Note: the PDK is modified. The flow below ran on IHP SG13G2 with a modified .lib file, in which the cells' delays, pin capacitances and power were randomly rescaled. The results are therefore not those of the original IHP SG13G2. The other PDK files (.lef, .gds, wire RC) are unchanged.

`src/rtl/stdp_synapse_array.sv`:
```
// -----------------------------------------------------------------------------
// stdp_synapse_array
//
// Bank of N_CH plastic synapses converging on one postsynaptic neuron. Each
// channel keeps an unsigned weight and a presynaptic trace; a single
// postsynaptic trace is shared by all channels. Every cycle the weights of the
// channels that spiked are summed, saturated to the positive signed range and
// registered onto i_syn. With learn_en=1 the weights follow pair-based,
// trace-weighted STDP:
//   * potentiation by (pre_trace >> LTP_SHIFT) on a postsynaptic spike;
//   * depression by (post_trace >> LTD_SHIFT) on that channel's presynaptic spike.
// A host port can overwrite one weight per cycle and read any weight back.
//
// Ports:
//   clk        rising-edge clock
//   reset_n    asynchronous active-low reset
//   pre_spike  per-channel presynaptic spike pulses [N_CH]
//   post_spike postsynaptic spike from the downstream neuron
//   learn_en   1 enables weight plasticity (traces always run)
//   wr_en      host write strobe
//   wr_addr    host write channel index (out-of-range writes are dropped)
//   wr_data    host write value, clamped to [W_MIN, W_MAX]
//   rd_addr    host read channel index
//   rd_data    weight[rd_addr], combinational; 0 for out-of-range indices
//   i_syn      registered, saturated, signed synaptic current
// -----------------------------------------------------------------------------
module stdp_synapse_array #(
    parameter int N_CH        = 4,
    parameter int WIDTH       = 8,
    parameter int TRACE_W     = 8,
    parameter int W_INIT      = 16,
    parameter int W_MIN       = 4,
    parameter int W_MAX       = 127,
    parameter int TRACE_INC   = 16,
    parameter int DECAY_SHIFT = 2,
    parameter int LTP_SHIFT   = 3,
    parameter int LTD_SHIFT   = 4,
    parameter int AW          = (N_CH > 1) ? $clog2(N_CH) : 1
) (
    input  logic                    clk,
    input  logic                    reset_n,
    input  logic [N_CH-1:0]         pre_spike,
    input  logic                    post_spike,
    input  logic                    learn_en,
    input  logic                    wr_en,
    input  logic [AW-1:0]           wr_addr,
    input  logic [WIDTH-1:0]        wr_data,
    input  logic [AW-1:0]           rd_addr,
    output logic [WIDTH-1:0]        rd_data,
    output logic signed [WIDTH-1:0] i_syn
);

    // Sum width: wide enough that N_CH full-scale weights cannot wrap.
    localparam int SW = WIDTH + AW;

    localparam logic [SW-1:0]          I_MAX_C     = SW'((64'd1 << (WIDTH - 1)) - 64'd1);
    localparam logic [TRACE_W:0]       TRACE_MAX_C = (TRACE_W + 1)'((64'd1 << TRACE_W) - 64'd1);
    localparam logic [TRACE_W:0]       TRACE_INC_C = (TRACE_W + 1)'(TRACE_INC);
    localparam logic [WIDTH-1:0]       W_INIT_C    = WIDTH'(W_INIT);
    localparam logic [WIDTH-1:0]       W_MIN_C     = WIDTH'(W_MIN);
    localparam logic [WIDTH-1:0]       W_MAX_C     = WIDTH'(W_MAX);
    localparam logic signed [WIDTH+1:0] W_MIN_S    = (WIDTH + 2)'(W_MIN);
    localparam logic signed [WIDTH+1:0] W_MAX_S    = (WIDTH + 2)'(W_MAX);
    localparam logic [AW:0]            N_CH_C      = (AW + 1)'(N_CH);

    // Clamp a signed intermediate weight into [W_MIN, W_MAX].
    function automatic logic [WIDTH-1:0] clamp_w(input logic signed [WIDTH+1:0] v);
        if (v < W_MIN_S) begin
            return W_MIN_C;
        end else if (v > W_MAX_S) begin
            return W_MAX_C;
        end else begin
            return v[WIDTH-1:0];
        end
    endfunction

    // Next trace value: saturating bump on a spike, otherwise multiplicative
    // decay. Once the decay step rounds to zero the residue is flushed so the
    // trace never sticks at a small non-zero value.
    function automatic logic [TRACE_W-1:0] trace_step(input logic [TRACE_W-1:0] t,
                                                      input logic spike);
        logic [TRACE_W:0]   bumped;
        logic [TRACE_W-1:0] dec;
        bumped = {1'b0, t} + TRACE_INC_C;
        dec    = t >> DECAY_SHIFT;
        if (spike) begin
            if (bumped > TRACE_MAX_C) begin
                return TRACE_MAX_C[TRACE_W-1:0];
            end else begin
                return bumped[TRACE_W-1:0];
            end
        end else if (dec == '0) begin
            return '0;
        end else begin
            return t - dec;
        end
    endfunction

    // One STDP step for a single channel, using pre-edge traces only.
    function automatic logic [WIDTH-1:0] learn_step(input logic [WIDTH-1:0]   w,
                                                    input logic [TRACE_W-1:0] pre_tr,
                                                    input logic [TRACE_W-1:0] post_tr,
                                                    input logic               pre,
                                                    input logic               post);
        logic signed [WIDTH+1:0] ltp;
        logic signed [WIDTH+1:0] ltd;
        logic signed [WIDTH+1:0] acc;
        if (post) begin
            ltp = (WIDTH + 2)'(pre_tr >> LTP_SHIFT);
        end else begin
            ltp = '0;
        end
        if (pre) begin
            ltd = (WIDTH + 2)'(post_tr >> LTD_SHIFT);
        end else begin
            ltd = '0;
        end
        acc = $signed({2'b00, w}) + ltp - ltd;
        return clamp_w(acc);
    endfunction

    logic [WIDTH-1:0]        weight_r       [N_CH];
    logic [TRACE_W-1:0]      pre_trace_r    [N_CH];
    logic [TRACE_W-1:0]      post_trace_r;
    logic signed [WIDTH-1:0] i_syn_r;

    logic [WIDTH-1:0]        weight_nxt_s   [N_CH];
    logic [TRACE_W-1:0]      pre_trace_nxt_s[N_CH];
    logic [TRACE_W-1:0]      post_trace_nxt_s;
    logic [SW-1:0]           sum_s;
    logic signed [WIDTH-1:0] i_syn_nxt_s;

    // Sum the weights of spiking channels and saturate to the positive range.
    always_comb begin
        sum_s = '0;
        for (int k = 0; k < N_CH; k++) begin
            if (pre_spike[k]) begin
                sum_s = sum_s + SW'(weight_r[k]);
            end else begin
                sum_s = sum_s;
            end
        end
        if (sum_s > I_MAX_C) begin
            i_syn_nxt_s = $signed(I_MAX_C[WIDTH-1:0]);
        end else begin
            i_syn_nxt_s = $signed(sum_s[WIDTH-1:0]);
        end
    end

    // Trace next-state; traces run independently of learn_en.
    always_comb begin
        for (int k = 0; k < N_CH; k++) begin
            pre_trace_nxt_s[k] = trace_step(pre_trace_r[k], pre_spike[k]);
        end
        post_trace_nxt_s = trace_step(post_trace_r, post_spike);
    end

    // Weight next-state: a host write wins for its own channel only. The
    // equality against an in-range k also drops out-of-range write addresses.
    always_comb begin
        for (int k = 0; k < N_CH; k++) begin
            if (wr_en && (wr_addr == AW'(k))) begin
                weight_nxt_s[k] = clamp_w($signed({2'b00, wr_data}));
            end else if (learn_en) begin
                weight_nxt_s[k] = learn_step(weight_r[k], pre_trace_r[k], post_trace_r,
                                             pre_spike[k], post_spike);
            end else begin
                weight_nxt_s[k] = weight_r[k];
            end
        end
    end

    // Combinational host read port with out-of-range guard.
    always_comb begin
        if ({1'b0, rd_addr} < N_CH_C) begin
            rd_data = weight_r[rd_addr];
        end else begin
            rd_data = '0;
        end
    end

    // State registers with asynchronous reset.
    always_ff @(posedge clk or negedge reset_n) begin
        if (!reset_n) begin
            for (int k = 0; k < N_CH; k++) begin
                weight_r[k]    <= W_INIT_C;
                pre_trace_r[k] <= '0;
            end
            post_trace_r <= '0;
            i_syn_r      <= '0;
        end else begin
            for (int k = 0; k < N_CH; k++) begin
                weight_r[k]    <= weight_nxt_s[k];
                pre_trace_r[k] <= pre_trace_nxt_s[k];
            end
            post_trace_r <= post_trace_nxt_s;
            i_syn_r      <= i_syn_nxt_s;
        end
    end

    assign i_syn = i_syn_r;

endmodule

```
`config.mk`:
```
export PLATFORM = ihp-sg13g2
export DESIGN_NAME = stdp_synapse_array
export DESIGN_NICKNAME = d
export VERILOG_FILES = /design/src/rtl/stdp_synapse_array.sv
export SDC_FILE = /design/constraint.sdc
export NUM_CORES = 1
export LEC_CHECK = 0
export ABC_AREA = 1
export BUFFER_PORTS_ARGS = -buffer_cell sg13g2_buf_2
export CAP_MARGIN = 5
export CORE_MARGIN = 25
export CORE_UTILIZATION = 64
export DETAILED_ROUTE_END_ITERATION = 8
export GPL_ROUTABILITY_DRIVEN = 0
export LIB_FILES = /design/modified/sg13g2_stdcell_typ_1p20V_25C.lib
export MAX_ROUTING_LAYER = Metal4
export PLACE_DENSITY = 0.83
export SLEW_MARGIN = 0
export SYNTH_ARGS = -nofsm -noshare
export SYNTH_HDL_FRONTEND = slang
export SYNTH_SLANG_ARGS = --single-unit
export TNS_END_PERCENT = 20
```
`constraint.sdc`:
```
create_clock -name clk -period 2.8 [get_ports clk]
set_input_delay 0.56 -clock clk [delete_from_list [all_inputs] [get_ports clk]]
set_output_delay 0.56 -clock clk [all_outputs]
set_load 0.01 [all_outputs]
```
`ihp-sg13g2_excerpts/config.mk`:
```
# From ihp-sg13g2/config.mk (excerpt)
# A value set with ?= is a default, which the design's own settings replace.
export DONT_USE_CELLS += \
sg13g2_lgcp_1 \
sg13g2_sighold \
sg13g2_slgcp_1 \
sg13g2_dfrbp_2
export IO_PLACER_V ?= Metal2
export IO_PLACER_H ?= Metal3
export MIN_ROUTING_LAYER    ?= Metal2
export MAX_ROUTING_LAYER    ?= Metal5
```
`ihp-sg13g2_excerpts/tech.lef`:
```
# From ihp-sg13g2/lef/sg13g2_tech.lef (excerpt)
LAYER Metal1
  TYPE ROUTING ;
  DIRECTION HORIZONTAL ;
  PITCH 0.42 ;
  WIDTH 0.16 ;
END Metal1
LAYER Metal2
  TYPE ROUTING ;
  DIRECTION VERTICAL ;
  PITCH 0.48 ;
  WIDTH 0.20 ;
END Metal2
LAYER Metal3
  TYPE ROUTING ;
  DIRECTION HORIZONTAL ;
  PITCH 0.42 ;
  WIDTH 0.20 ;
END Metal3
LAYER Metal4
  TYPE ROUTING ;
  DIRECTION VERTICAL ;
  PITCH 0.48 ;
  WIDTH 0.20 ;
END Metal4
LAYER Metal5
  TYPE ROUTING ;
  DIRECTION HORIZONTAL ;
  PITCH 0.42 ;
  WIDTH 0.20 ;
END Metal5
# From ihp-sg13g2/lef/sg13g2_stdcell.lef (excerpt)
SITE CoreSite
  CLASS CORE ;
  SIZE 0.48 BY 3.78 ;
END CoreSite
```
`ihp-sg13g2_excerpts/setRC.tcl`:
```
# From ihp-sg13g2/setRC.tcl (excerpt)
# Resistance in kohm and capacitance in pF, per um of wire. Final timing uses extracted values instead.
set_layer_rc -layer Metal2 -resistance 2.53519E-03 -capacitance 1.69121E-04
set_layer_rc -layer Metal3 -resistance 1.54329E-03 -capacitance 1.82832E-04
set_layer_rc -layer Metal4 -resistance 6.31424E-04 -capacitance 1.66454E-04
set_layer_rc -layer Metal5 -resistance 6.84051E-04 -capacitance 8.57431E-05
set_wire_rc -signal -resistance 2.07259E-03 -capacitance 1.73072E-04
set_wire_rc -clock -resistance 2.48603E-03 -capacitance 1.44812E-04
```
`ihp-sg13g2_excerpts/modified/cells.lib`:
```
/* Modified .lib (not the original IHP SG13G2 values) */
/* Excerpt of the modified library that the flow read. It holds, for a selection of cell families,
   the type with the most instances after synthesis of run 1. It also covers part of the worst setup
   path after synthesis of run 1. Delay tables are given for some arcs of that path, cut to the rows
   and columns near its slews and loads. The other tables are samples, cut to their first index
   points. Other cells, attributes and tables are omitted. */
/* /design/modified/sg13g2_stdcell_typ_1p20V_25C.lib (modified) */
library (sg13g2_stdcell_typ_1p20V_25C) {
  delay_model : table_lookup;
  capacitive_load_unit (1,pf);
  leakage_power_unit : "1pW";
  time_unit : "1ns";
  voltage_unit : "1V";
  input_threshold_pct_fall : 50;
  input_threshold_pct_rise : 50;
  nom_voltage : 1.2;
  output_threshold_pct_fall : 50;
  output_threshold_pct_rise : 50;
  slew_lower_threshold_pct_fall : 20;
  slew_lower_threshold_pct_rise : 20;
  slew_upper_threshold_pct_fall : 80;
  slew_upper_threshold_pct_rise : 80;
  power_lut_template (POWER_7x7ds1) {
    variable_1 : input_transition_time;
    variable_2 : total_output_net_capacitance;
  }
  lu_table_template (TIMING_DELAY_7x7ds1) {
    variable_1 : input_net_transition;
    variable_2 : total_output_net_capacitance;
  }
  power_lut_template (passive_POWER_7x1ds1) {
    variable_1 : input_transition_time;
  }
  cell (sg13g2_a21oi_2) {
    area : 14.5152;
    pin (Y) {
      direction : "output";
      function : "!((A1*A2)+B1)";
      timing () {
        related_pin : "A1";
        timing_sense : negative_unate;
        timing_type : combinational;
        cell_rise (TIMING_DELAY_7x7ds1) {
          index_1 ("0.0186, 0.0966, 0.174");
          index_2 ("0.001, 0.0468");
          values ( \
            "0.0529346, 0.221365", \
            "0.0834494, 0.261507", \
            "0.0994971, 0.295146" \
          );
        }
      }
    }
    pin (A1) {
      direction : "input";
      capacitance : 0.00482482;
    }
    pin (A2) {
      direction : "input";
      capacitance : 0.00504663;
    }
    pin (B1) {
      direction : "input";
      capacitance : 0.00468129;
    }
  }
  cell (sg13g2_a22oi_1) {
    area : 10.8486;
    cell_leakage_power : 101.371;
    pin (Y) {
      direction : "output";
      function : "!((A1*A2)+(B1*B2))";
    }
    pin (A1) {
      direction : "input";
      capacitance : 0.002576;
    }
    pin (A2) {
      direction : "input";
      capacitance : 0.00256942;
    }
    pin (B1) {
      direction : "input";
      capacitance : 0.00252143;
    }
    pin (B2) {
      direction : "input";
      capacitance : 0.00250277;
    }
  }
  cell (sg13g2_and2_1) {
    area : 9.072;
    cell_leakage_power : 118.345;
    pin (X) {
      direction : "output";
      function : "(A*B)";
      timing () {
        related_pin : "A";
        timing_sense : positive_unate;
        timing_type : combinational;
        cell_rise (TIMING_DELAY_7x7ds1) {
          index_1 ("0.0186, 0.0966, 0.174");
          index_2 ("0.001, 0.0234, 0.039");
          values ( \
            "0.0649715, 0.13238, 0.175209", \
            "0.0965175, 0.16488, 0.207635", \
            "0.117219, 0.186391, 0.229367" \
          );
        }
      }
    }
    pin (A) {
      direction : "input";
      capacitance : 0.00279682;
    }
    pin (B) {
      direction : "input";
      capacitance : 0.00278973;
    }
  }
  cell (sg13g2_buf_1) {
    area : 7.2576;
    cell_leakage_power : 95.9758;
    pin (X) {
      direction : "output";
      function : "A";
    }
    pin (A) {
      direction : "input";
      capacitance : 0.00172018;
    }
  }
  cell (sg13g2_buf_16) {
    area : 45.36;
    pin (X) {
      direction : "output";
      function : "A";
      timing () {
        related_pin : "A";
        timing_sense : positive_unate;
        timing_type : combinational;
        cell_rise (TIMING_DELAY_7x7ds1) {
          index_1 ("0.0186, 0.0966, 0.174");
          index_2 ("0.001, 0.3744, 0.624");
          values ( \
            "0.0486936, 0.11305, 0.151383", \
            "0.0814407, 0.146835, 0.185087", \
            "0.102683, 0.169831, 0.207913" \
          );
        }
      }
    }
    pin (A) {
      direction : "input";
      capacitance : 0.0129579;
    }
  }
  cell (sg13g2_dfrbpq_1) {
    area : 48.9888;
    cell_leakage_power : 551.357;
    pin (Q) {
      direction : "output";
      function : "IQ";
      timing () {
        related_pin : "CLK";
        timing_sense : non_unate;
        timing_type : rising_edge;
        cell_rise (TIMING_DELAY_7x7ds1) {
          index_1 ("0.0186, 0.0966, 0.174");
          index_2 ("0.001, 0.0234, 0.039");
          values ( \
            "0.246973, 0.350058, 0.418498", \
            "0.306335, 0.410329, 0.478952", \
            "0.346892, 0.450695, 0.5193" \
          );
        }
      }
    }
    pin (CLK) {
      direction : "input";
      capacitance : 0.00249271;
      internal_power () {
        rise_power (passive_POWER_7x1ds1) {
          index_1 ("0.0186, 0.0966");
          values ( \
            "0.00817463, 0.00788877" \
          );
        }
      }
    }
    pin (D) {
      direction : "input";
      capacitance : 0.00127766;
    }
    pin (RESET_B) {
      direction : "input";
      capacitance : 0.00457799;
    }
    ff (IQ,IQN) {
      clear : "RESET_B'";
      clocked_on : "CLK";
      next_state : "D";
    }
  }
  cell (sg13g2_inv_1) {
    area : 5.4432;
    cell_leakage_power : 63.0032;
    pin (Y) {
      direction : "output";
      function : "!(A)";
      timing () {
        related_pin : "A";
        timing_sense : negative_unate;
        timing_type : combinational;
        cell_rise (TIMING_DELAY_7x7ds1) {
          index_1 ("0.0186, 0.0966, 0.174");
          index_2 ("0.001, 0.0234");
          values ( \
            "0.0296132, 0.122252", \
            "0.0573601, 0.183426", \
            "0.0712214, 0.231883" \
          );
        }
      }
    }
    pin (A) {
      direction : "input";
      capacitance : 0.00226529;
    }
  }
  cell (sg13g2_nand2_1) {
    area : 7.2576;
    cell_leakage_power : 64.9965;
    pin (Y) {
      direction : "output";
      function : "!(A*B)";
    }
    pin (A) {
      direction : "input";
      capacitance : 0.00291479;
    }
    pin (B) {
      direction : "input";
      capacitance : 0.0030079;
    }
  }
  cell (sg13g2_nand2_2) {
    area : 10.8864;
    pin (Y) {
      direction : "output";
      function : "!(A*B)";
      timing () {
        related_pin : "B";
        timing_sense : negative_unate;
        timing_type : combinational;
        cell_fall (TIMING_DELAY_7x7ds1) {
          index_1 ("0.0186, 0.0966");
          index_2 ("0.001, 0.0468");
          values ( \
            "0.0392416, 0.155826", \
            "0.0671059, 0.199079" \
          );
        }
      }
    }
    pin (A) {
      direction : "input";
      capacitance : 0.00564754;
    }
    pin (B) {
      direction : "input";
      capacitance : 0.00577026;
    }
  }
  cell (sg13g2_nor2_1) {
    area : 7.2576;
    cell_leakage_power : 63.0219;
    pin (Y) {
      direction : "output";
      function : "!(A+B)";
      internal_power () {
        related_pin : "B";
        rise_power (POWER_7x7ds1) {
          index_1 ("0.0186, 0.0966, 0.174");
          index_2 ("0.001, 0.0234");
          values ( \
            "0.00130969, 0.00155465", \
            "0.00126078, 0.00140614", \
            "0.00135113, 0.00139317" \
          );
        }
      }
    }
    pin (A) {
      direction : "input";
      capacitance : 0.00276702;
    }
    pin (B) {
      direction : "input";
      capacitance : 0.00265634;
    }
  }
  cell (sg13g2_nor3_2) {
    area : 16.3296;
    pin (Y) {
      direction : "output";
      function : "!(A+B+C)";
      timing () {
        related_pin : "C";
        timing_sense : negative_unate;
        timing_type : combinational;
        cell_fall (TIMING_DELAY_7x7ds1) {
          index_1 ("0.0966, 0.174");
          index_2 ("0.001, 0.0468");
          values ( \
            "0.0403532, 0.112959", \
            "0.0505833, 0.145263" \
          );
        }
      }
    }
    pin (A) {
      direction : "input";
      capacitance : 0.00524132;
    }
    pin (B) {
      direction : "input";
      capacitance : 0.00523414;
    }
    pin (C) {
      direction : "input";
      capacitance : 0.00507038;
    }
  }
  cell (sg13g2_o21ai_1) {
    area : 9.072;
    cell_leakage_power : 144.37;
    pin (Y) {
      direction : "output";
      function : "!((A1+A2)*B1)";
      timing () {
        related_pin : "A2";
        timing_sense : negative_unate;
        timing_type : combinational;
        cell_rise (TIMING_DELAY_7x7ds1) {
          index_1 ("0.0186, 0.0966");
          index_2 ("0.001, 0.0234");
          values ( \
            "0.0532203, 0.196891", \
            "0.0799866, 0.229313" \
          );
        }
      }
      internal_power () {
        related_pin : "B1";
        rise_power (POWER_7x7ds1) {
          index_1 ("0.0186, 0.0966, 0.174");
          index_2 ("0.001, 0.0234");
          values ( \
            "0.00165709, 0.00215961", \
            "0.00150703, 0.00192866", \
            "0.00165211, 0.00178712" \
          );
        }
      }
    }
    pin (A1) {
      direction : "input";
      capacitance : 0.00269724;
    }
    pin (A2) {
      direction : "input";
      capacitance : 0.00267248;
    }
    pin (B1) {
      direction : "input";
      capacitance : 0.0025677;
    }
  }
  cell (sg13g2_or2_1) {
    area : 9.072;
    cell_leakage_power : 74.6817;
    pin (X) {
      direction : "output";
      function : "(A+B)";
      timing () {
        related_pin : "A";
        timing_sense : positive_unate;
        timing_type : combinational;
        cell_rise (TIMING_DELAY_7x7ds1) {
          index_1 ("0.0186, 0.0966, 0.174");
          index_2 ("0.001, 0.0234, 0.039");
          values ( \
            "0.0496027, 0.10766, 0.145881", \
            "0.0823068, 0.140825, 0.179092", \
            "0.103397, 0.16268, 0.200912" \
          );
        }
      }
    }
    pin (A) {
      direction : "input";
      capacitance : 0.00232062;
    }
    pin (B) {
      direction : "input";
      capacitance : 0.00215929;
    }
  }
  cell (sg13g2_tielo) {
    area : 7.2576;
    cell_leakage_power : 35.2873;
    pin (L_LO) {
      direction : "output";
      function : "0";
    }
  }
  cell (sg13g2_xnor2_1) {
    area : 14.5152;
    cell_leakage_power : 136.337;
    pin (Y) {
      direction : "output";
      function : "!(A^B)";
      timing () {
        related_pin : "A";
        timing_sense : non_unate;
        timing_type : combinational;
        cell_rise (TIMING_DELAY_7x7ds1) {
          index_1 ("0.0186, 0.0966, 0.174");
          index_2 ("0.001, 0.0234, 0.039");
          values ( \
            "0.0636434, 0.218106, 0.323326", \
            "0.0958672, 0.255742, 0.361388", \
            "0.115885, 0.288249, 0.394808" \
          );
        }
      }
    }
    pin (A) {
      direction : "input";
      capacitance : 0.00550935;
    }
    pin (B) {
      direction : "input";
      capacitance : 0.00498654;
    }
  }
}
```
(results with the modified .lib)
; ---- The excerpt's cells in the synthesized netlist of run 1
[synth_cell_usage]
columns = cell_type, n, total_area_um2
row1 = nor2_1, 198, 1437.0
row2 = inv_1, 108, 587.9
row3 = o21ai_1, 105, 952.6
row4 = nand2_1, 98, 711.2
row5 = dfrbpq_1, 75, 3674.2
row6 = xnor2_1, 62, 899.9
row7 = a22oi_1, 56, 607.5
row8 = buf_1, 40, 290.3
row9 = nand2_2, 22, 239.5
row10 = nor3_2, 15, 244.9
row11 = a21oi_2, 10, 145.2
row12 = and2_1, 6, 54.4
row13 = or2_1, 3, 27.2
row14 = buf_16, 2, 90.7
row15 = tielo, 1, 7.3
row16 = other types (19), 330, 3610.7
row17 = all cells, 1131, 13580.5

; ---- Slew, load and delay along the worst setup path after synthesis of run 1
; OpenSTA, ideal clock, no wires.
[synth_path_start]
kind = input-to-reg
port_arrival_ns = 0.5600
[synth_arcs]
columns = cell_type, pins, edges, in_slew_ns, fanout, load_pF, cell_delay_ns
row1 = buf_16, A->X, rise->rise, 0.0000, 8, 0.0441, 0.0483
row2 = buf_16, A->X, rise->rise, 0.0209, 10, 0.0317, 0.0550
row3 = nand2_2, B->Y, rise->fall, 0.0191, 2, 0.0084, 0.0583
row4 = xnor2_1, A->Y, fall->rise, 0.0616, 2, 0.0081, 0.1311
row5 = xor2_1, B->X, rise->rise, 0.1186, 2, 0.0083, 0.1811
row6 = xor2_1, B->X, rise->rise, 0.1127, 2, 0.0078, 0.1760
row7 = o21ai_1, A2->Y, rise->fall, 0.1122, 2, 0.0105, 0.1015
row8 = nand2_2, A->Y, fall->rise, 0.0741, 1, 0.0057, 0.0494
row9 = nand2_2, A->Y, rise->fall, 0.0503, 2, 0.0098, 0.0670
row10 = a21oi_2, A1->Y, fall->rise, 0.0546, 2, 0.0103, 0.1022
row11 = nor2b_2, A->Y, rise->fall, 0.0872, 1, 0.0050, 0.0409
row12 = nor2b_2, A->Y, fall->rise, 0.0264, 4, 0.0158, 0.0720
row13 = nor2b_2, A->Y, rise->fall, 0.0776, 2, 0.0079, 0.0429
row14 = a21oi_1, B1->Y, fall->rise, 0.0288, 1, 0.0050, 0.0892
row15 = xnor2_1, B->Y, rise->fall, 0.0865, 2, 0.0052, 0.0978
row16 = o21ai_1, A1->Y, fall->rise, 0.0610, 4, 0.0137, 0.1568
row17 = nor3_2, C->Y, rise->fall, 0.1553, 1, 0.0025, 0.0511
row18 = o21ai_1, A2->Y, fall->rise, 0.0345, 1, 0.0013, 0.0604
[synth_capture]
arrival_time_ns = 2.1410
t_required_ns = 2.6030
setup_slack_ns = 0.4621

(results with the modified .lib)
==> impl_metrics.toml, run 1 <==
[sta]
drv_fanout = 1
finalSetupViolations = 0
rsz0062_at_grt = "no"
tightest_slew_ns = 0.515
tns_ns = 0
fmax_mhz = 400
fin_crit_sh_pct = 89.3
skew_ns = 0.00405
maxSlewHeadroom_pct = 79.5
post-route-min-period_ns = 2.50
hold_violations = 0
slew_viol_final = 0

[routing]
post_drt_wl_per_cell_um = 22.0
drc = 0
vias_per_cell = 6.21
drt_iter0_drc = 529
wl_mm = 25.8
top_layer_used = "Metal4"
vias = 7283
wl_metal3_mm = 10.8
routedLengthmetal2_mm = 13.8
postRouteAntennaNets = 0
wl_metal4_mm = 1.22
drt_first_pass_iters = 4

[global_route]
grt_max_degree = 17
antenna_found_initial = 0
grtUsageTotal_pct = 12.5
gr-total-overflow = 0
grt_pass1_vias = 6902
grt_pass1_wl_mm = 41.7

[logic_synthesis]
synth-seq-area-share_pct = 27.1
synthXorXnorAreaFrac_pct = 10.4
synth_area_leaders = "dfrbpq_1, nor2_1, o21ai_1"
synth_comb_area_leader = "simple AND/OR/NAND/NOR gates"
synth_compound_area_share_pct = 16.2
synth.area.mux_share_pct = 0
yosys.area.top_type = "dfrbpq_1"
ys_warn_count = 1
yosys-top-cells-count = "nor2_1, inv_1, o21ai_1"
postSynthCellCount = 1131
synth_cell_type_count = 34
synth.ff_latch_count = 75
synthFlopType = "dfrbpq_1"
synth.most_common_cell = "nor2_1"
synth_top_area_share_pct = 27.1
synthSimpleGateAreaFrac_pct = 34.8
postSynthAreaPerCell_sq_um = 12.0
syn_area_sq_um = 13600

[cts]
cts_htree_levels = 4
clockRootBuffer = "buf_8"
cts_tree = "built"
clkSlewWorstSetupHoldPaths_ns = 0.02
holdBufCountCts = 0
numCtsBuffers = 17
clock_latency_ns = 0.23
cts.sinks = 75
clk_path_buf_depth = 2

[floorplan]
ios = 37
fp-row-count = 38
n_tap_cell = 0
die_x_um = 196
die_h_um = 196
die_area_sq_um = 38300
coreArea_sq_um = 20800
initial_core_util_pct = 65.2

[worst_setup_path]
worstSetupStartpointType = "input port"
crit_required_ns = 2.82
path_max_fanout = 7
critPathArrivalTime_ns = 2.52
critical-path-max-stage-delay_ns = 0.16
cp_slowest_cell = "nor2b_2"
critical_path_class = "input port to flip-flop"
cp_top_family = "simple AND/OR/NAND/NOR gates"
end_kind = "flip-flop"
r2r_start = "weight_r[26]"
startpoint = "pre_spike[0]"
critPathBufInv = 5
crit_top_cell = "nor2b_2"

[placed_design]
io_buffers = 34
dp_hpwl_mm = 20.6

[finish]
final_layout_size_suffix_gt1_share_pct = 15.1
n_antenna_cell = 0
fin_nets = 1190
syn2layout_area_growth_pct = 4.98
fillers = 1068

[worst_hold_path]
hold_path.class = "flip-flop to flip-flop"
hold_start = "pre_trace_r[31]"

[outcome]
status = "finished, violations left"
violations = "fanout limit"

[job]
drv_cap = 0
path summary, 6_finish.rpt:
| kind | depth (start not counted) | slack (ns) | endpoint |
|---|---|---|---|
| worst max-delay path | 26 | 0.30 | i_syn[1] |
| worst min-delay path | 2 | 0.47 | pre_trace_r[31] |
| worst max register to register | 25 | 0.30 | i_syn[1] |
| worst min register to register | 2 | 0.47 | pre_trace_r[31] |
| max in group asynchronous | 4 | 1.54 | pre_trace_r[5] |
| min in group asynchronous | 1 | 0.61 | weight_r[30] |
kinds of logic (layout without fill, tap and decap cells):
family / count (synthesis) / in the layout
buffers and inverters: 192 / 232
XOR/XNOR: 97 / 97
other: 1 / 2
AO/OA/AOI/OAI: 226 / 226
AND/OR/NAND/NOR: 540 / 540
flip-flops: 75 / 75
cells in the final DEF, fill, tap and decap left out, types with 2 or more instances in the layout:
cell	netlist	layout
buf_16	2	16
a21oi_2	10	10
nand2b_2	3	3
and2_1	6	6
nor2_2	31	31
tielo	1	2
o21ai_1	105	105
nand4_1	5	5
nor2b_2	19	19
a22oi_1	56	56
nand2_1	98	98
buf_1	40	50
nand3_1	16	16
dfrbpq_1	75	74
xnor2_1	62	62
buf_4	7	5
nor3_2	15	15
nand2_2	22	22
or2_1	3	3
xor2_1	35	35
inv_4	2	2
nor2b_1	28	28
nor4_1	2	2
inv_2	13	13
a21oi_1	55	55
nor4_2	2	2
nor2_1	198	198
nand2b_1	16	16
nand3b_1	10	10
nor3_1	65	65
buf_2	7	37
inv_1	108	108
repair_timing:
item / CTS / global route
resized for setup: 0 / 1
endpoints found under the setup margin: 0 / 5
setup buffers: 0 / 0
sequential cells by signal, indices dropped and copies added, names as in the netlist:
register	count
i_syn	7
post_trace_r	8
pre_trace_r	32
weight_r	28
area by class of cell:
| cell class | count | area [sq um] | area share [%] |
|---|---|---|---|
| timing repair buffer | 87 | 699 | 4.90 |
| sequential | 75 | 3680 | 25.8 |
| clock buffer | 22 | 822 | 5.76 |
| inverter | 123 | 704 | 4.94 |
| multi-input combinational | 863 | 8340 | 58.5 |
| tie | 2 | 14.5 | 0.102 |
stage by stage:
step | cell area, sq um | setup slack (ns) | hold WS (ns) | util (%) | instances
global route | 14300 | 0.0300 | 0.515 | 68.5 | 1172
global placement | 13400 | 0.194 | 0.462 | 64.5 | 1150
finish | 14300 | 0.301 | 0.470 | 68.5 | 1172
detailed placement | 13400 | 0.115 | 0.464 | 64.5 | 1150
floorplan | 13600 | 0.462 | 0.400 | - | 1132
CTS | 14300 | 0.255 | 0.474 | 68.5 | 1172
worst reg2reg max path, delay by kind of cell, from the launching register on:
| kind | cells | stage delay, ns |
|---|---|---|
| DFF | 1 | 0.41 |
| and+or+nand+nor | 23 | 1.69 |
| buffers and inverters | 1 | 0.05 |
| AOI/OAI and AO/OA | 1 | 0.12 |
per-layer routing:
| metal | global-route usage [%] | vias to the layer above |
|---|---|---|
| Metal1 | - | 3794 |
| Metal2 | 23.4 | 3255 |
| Metal3 | 13.6 | 234 |
| Metal4 | 0.125 | 0 |
| Metal5 | - | - |
Power of run 1 is left out: the tool's default activity adds up to more than one toggle a clock period on the data nets, which glitch-free logic cannot reach.
==> run 2, diff against run 1 <==
==> constraint.sdc (replaced) <==
create_clock -name clk -period 2.5 [get_ports clk]
set_input_delay 0.5 -clock clk [delete_from_list [all_inputs] [get_ports clk]]
set_output_delay 0.5 -clock clk [all_outputs]
set_load 0.01 [all_outputs]
(results with the modified .lib)
==> run 2 against run 1 <==
  * The flow still finishes with violations (fanout limit)
  * Register-to-register slack worse by 0.22 ns
  * Highest routed layer unchanged
  * Via count grew 6.1%
  * Global-route usage rose by 0.84 points
  * Critical path depth is 8 lower
  * First-iteration DRC count is 22% higher
  * Clock skew fell by 0.0011 ns
  * Non-clock buffer count rose by 62
==> impl_metrics.toml, run 2 (synthesized netlist as in run 1, its figures left out) <==
[outcome]
status = "finished, violations left"
violations = "fanout limit"

[global_route]
grtUsageTotal_pct = 13.3
gr-total-overflow = 0
grt_max_degree = 17
grt_pass1_vias = 7320
grt_pass1_wl_mm = 44.5
antenna_found_initial = 0

[worst_setup_path]
crit_required_ns = 2.53
worstSetupStartpointType = "input port"
cp_cell_sequence = "buf_2 -> buf_2 -> nand2_2 -> xnor2_1 -> xor2_1 -> xor2_1 -> o21ai_1 -> nand2_2 -> nand2_2 -> a21oi_2 -> nor2b_2 -> nor2b_2 -> xor2_1 -> nor3_1 -> nand2_1 -> o21ai_1 -> buf_1 -> o21ai_1"
critPathArrivalTime_ns = 2.44
cp_slowest_cell = "xor2_1"
end_kind = "flip-flop"
critical_path_class = "input port to flip-flop"
critical-path-max-stage-delay_ns = 0.22
path_max_fanout = 8

[job]
drv_cap = 0

[sta]
rsz0062_at_grt = "yes"
tns_ns = 0
skew_ns = 0.00292
slew_viol_final = 0
finalSetupViolations = 0
drv_fanout = 1
tightest_slew_ns = 0.496
hold_violations = 0
post-route-min-period_ns = 2.42
fin_crit_sh_pct = 96.7
maxSlewHeadroom_pct = 80.2
fmax_mhz = 414
holdWs_ns = 0.477

[cts]
clock_latency_ns = 0.22
cts_htree_levels = 4
clk_path_buf_depth = 2
clockRootBuffer = "buf_8"
holdBufCountCts = 0
cts.sinks = 75
cts_tree = "built"
numCtsBuffers = 17
clkSlewWorstSetupHoldPaths_ns = 0.02

[floorplan]
die_x_um = 196
ios = 37
die_h_um = 196
initial_core_util_pct = 65.2
fp-row-count = 38
coreArea_sq_um = 20800
die_area_sq_um = 38300
n_tap_cell = 0

[placed_design]
io_buffers = 34
dp_hpwl_mm = 21.7

[finish]
fin_nets = 1252
fillers = 1022
largest_register_ffs = 32
top_register = "pre_trace_r"
final_layout_size_suffix_gt1_share_pct = 16.9
top_regs = "pre_trace_r (32), weight_r (28), post_trace_r (8)"
layout_commonest_cell = "nor2_1"
syn2layout_area_growth_pct = 9.24
fin_util_pct = 71.3
final_cell_mix = "nor2_1, buf_1, o21ai_1"
n_antenna_cell = 0

[routing]
postRouteAntennaNets = 0
vias = 7727
drt_iter0_drc = 647
drc = 0
drt_first_pass_iters = 5
post_drt_wl_per_cell_um = 22.7
wl_mm = 28.0
vias_per_cell = 6.26

[worst_hold_path]
hold_path.class = "flip-flop to flip-flop"
[run 2: cell type report]
| class | count | area [sq um] | share of cell area [%] |
|---|---|---|---|
| Multi-Input combinational cell | 863 | 8420 | 56.8 |
| Sequential cell | 75 | 3690 | 24.8 |
| Timing Repair Buffer | 149 | 1170 | 7.86 |
| Clock buffer | 22 | 822 | 5.54 |
| Inverter | 123 | 724 | 4.88 |
| Tie cell | 2 | 14.5 | 0.0978 |
[run 2: worst max-delay path, delay by kind of cell]
family,cells,cell delay [ns]
xor+xnor,4,0.66
compound gates,4,0.40
buf+inv,3,0.32
simple gates,7,0.56
[run 2: worst paths after layout]
kind | startpoint | slack [ns] | cells past startpoint | endpoint
min in group asynchronous | reset_n | 0.54 | 1 | weight_r[30]
max in group asynchronous | reset_n | 1.35 | 4 | pre_trace_r[0]
setup / recovery | pre_spike[0] | 0.08 | 18 | weight_r[24]
setup reg to reg | post_trace_r[5] | 0.08 | 17 | weight_r[16]
hold reg to reg | pre_trace_r[31] | 0.48 | 2 | pre_trace_r[31]
hold / removal | pre_trace_r[31] | 0.48 | 2 | pre_trace_r[31]
[run 2: through the flow]
step | std cells | cell area (sq um) | worst slack (ns)
2_1_floorplan | 1132 | 13600 | 0.222
3_3_place_gp | 1197 | 13800 | -0.0384
3_5_place_dp | 1197 | 13800 | -0.132
4_1_cts | 1219 | 14600 | 0.0811
5_1_grt | 1234 | 14800 | -0.0224
6_report | 1234 | 14800 | 0.0826
[run 2: metal layers]
metal   up-vias  global-route usage [%]  wire length [um]
Metal5        -                       -                 0
Metal2     3444                    25.3             14500
Metal1     3924                       -                 -
Metal4        0                   0.331              2280
Metal3      359                    14.1             11200
[run 2: repair_timing]
item,4_1_cts,5_1_grt
setup endpoints to repair,0,26
gates resized for setup,0,34
setup buffers,0,15
Power of run 2 is left out for the same reason.
==> run 3, diff against run 2 <==
--- a/config.mk
+++ b/config.mk
@@ -15,6 +15,7 @@
 export LIB_FILES = /design/modified/sg13g2_stdcell_typ_1p20V_25C.lib
 export MAX_ROUTING_LAYER = Metal4
 export PLACE_DENSITY = 0.83
+export REMOVE_ABC_BUFFERS = 1
 export SLEW_MARGIN = 0
 export SYNTH_ARGS = -nofsm -noshare
 export SYNTH_HDL_FRONTEND = slang
(results with the modified .lib)
==> run 3 against run 2 <==
  * The flow still finishes with violations (fanout limit)
  * Register-to-register slack better by 0.11 ns
  * Critical path depth grew 3
  * Die area is the same
  * Clock-buffer cell count is the same
  * Fmax grew 2.3%
  * First-iteration DRC count down 23%
==> impl_metrics.toml, run 3 (synthesized netlist as in run 1, its figures left out) <==
[floorplan]
fp-row-count = 38
ios = 37
die_area_sq_um = 38300
n_tap_cell = 0
die_h_um = 196
die_x_um = 196
initial_core_util_pct = 65.2
coreArea_sq_um = 20800

[finish]
syn2layout_area_growth_pct = 9.83
final_layout_size_suffix_gt1_share_pct = 16.0
fin_nets = 1269
top_regs = "pre_trace_r (32), weight_r (28), post_trace_r (8)"
n_antenna_cell = 0
finalNonFillerCells = 1251
largest_register_ffs = 32
regArea_sq_um = 3680
multi_input_area_sq_um = 8400
layout_commonest_cell = "nor2_1"
top_register = "pre_trace_r"
design_area_sq_um = 14900
final_cell_mix = "nor2_1, buf_1, inv_1"
fillers = 1074

[global_route]
gr-total-overflow = 0
grt_busiest_layer = "Metal2"
grtUsageTotal_pct = 13.3
grt_max_degree = 17
grt_pass1_wl_mm = 44.0
metal4_usage_pct = 0.673
use_metal3_pct = 14.5
antenna_found_initial = 0
use_metal2_pct = 24.3
grt_pass1_vias = 7362

[sta]
tightest_slew_ns = 0.470
post-route-min-period_ns = 2.36
rsz0062_at_grt = "yes"
finalSetupViolations = 0
maxSlewHeadroom_pct = 81.2
skew_ns = 0.00288
setup_slack_ns = 0.136
holdWs_ns = 0.466
fin_crit_sh_pct = 94.6
slew_viol_final = 0
fmax_mhz = 423
drv_fanout = 1
hold_violations = 0

[routing]
wl_mm = 27.6
routedLengthmetal2_mm = 13.9
drt_iter0_drc = 501
vias = 7735
vias_per_cell = 6.18
postRouteAntennaNets = 0
post_drt_wl_per_cell_um = 22.1
drc = 0
wl_metal3_mm = 11.4
wl_metal4_mm = 2.29
drt_first_pass_iters = 5

[placed_design]
place_inst = 1219
pre_cts_slack_ns = -0.136
io_buffers = 34
placed_cell_area_sq_um = 13900
dp_hpwl_mm = 21.9

[worst_setup_path]
path_max_fanout = 8
critical_path_class = "input port to flip-flop"
crit_top_cell = "nor2_1"
worstSetupStartpointType = "input port"
cp_cell_sequence = "buf_2 -> inv_2 -> buf_1 -> nor2_1 -> nand2_1 -> nor2b_1 -> xnor2_1 -> and2_1 -> nor2_1 -> a21oi_2 -> nor2b_2 -> nor2_1 -> nor2_2 -> nor2_2 -> and2_1 -> o21ai_1 -> nor2b_1 -> nor4_2 -> buf_1 -> nor3_1 -> o21ai_1"
cp_top_family = "simple AND/OR/NAND/NOR gates"
crit_required_ns = 2.54
end_kind = "flip-flop"
critPathBufInv = 4
critical-path-max-stage-delay_ns = 0.13
critPathArrivalTime_ns = 2.40
cp_slowest_cell = "a21oi_2"

[outcome]
status = "finished, violations left"
violations = "fanout limit"

[cts]
clk_path_buf_depth = 2
cts.sinks = 75
clkSlewWorstSetupHoldPaths_ns = 0.02
clockRootBuffer = "buf_8"
clock_latency_ns = 0.23
cts_tree = "built"
numCtsBuffers = 17
cts_htree_levels = 4
holdBufCountCts = 0

[worst_hold_path]
hold_path.class = "flip-flop to flip-flop"

[job]
drv_cap = 0
-- run 3: cell types whose count changed in the layout (fill, tap and decap cells not counted), moves of 2 or more --
| cell | before | now |
|---|---|---|
| inv_1 | 103 | 106 |
| buf_1 | 108 | 120 |
| nand2_1 | 95 | 98 |
| dfrbpq_1 | 68 | 71 |
| buf_2 | 39 | 45 |
| nor3_2 | 21 | 19 |
| inv_4 | 5 | 3 |
| dfrbpq_2 | 7 | 4 |
| nand2_2 | 25 | 22 |
| nor3_1 | 59 | 61 |
-- run 3: metrics by stage --
stage | setup TNS [ns] | utilization (%)
finish | 0 | 71.6
global route | -0.196 | 71.6
CTS | 0 | 70.9
detailed placement | -1.27 | 67.0
global placement | -0.172 | 67.0
floorplan | 0 | -
-- run 3: worst min-delay path: stages, from the launching register on --
cell      delay (ns)
dfrbpq_1        0.29
a21oi_1         0.07
nor3_1          0.05
-- run 3: area by class of cell --
cell class / instances / share of cell area [%]
timing repair buffer: 166 / 8.67
multi-input combinational: 863 / 56.3
tie: 2 / 0.0973
inverter: 123 / 4.77
sequential: 75 / 24.7
clock buffer: 22 / 5.51
-- run 3: what timing repair did --
item / 4_1_cts / 5_1_grt
setup buffers: 0 / 10
resized for setup: 0 / 18
endpoints found under the setup margin: 0 / 16
-- run 3: final timing paths --
check,from,to,slack [ns],cells past startpoint
worst max-delay path,post_spike,weight_r[20],0.14,21
worst min-delay path,pre_trace_r[7],pre_trace_r[7],0.47,2
worst max register to register,post_trace_r[5],weight_r[24],0.19,17
worst min register to register,pre_trace_r[7],pre_trace_r[7],0.47,2
max in group asynchronous,reset_n,pre_trace_r[23],1.33,4
min in group asynchronous,reset_n,weight_r[20],0.56,1
-- run 3: routing by layer --
layer   part of all wire (%)  up-vias
Metal2                    50     3465
Metal4                   8.3        0
Metal3                    41      318
Metal1                     -     3952
Metal5                     0        -
Power of run 3 is left out for the same reason.
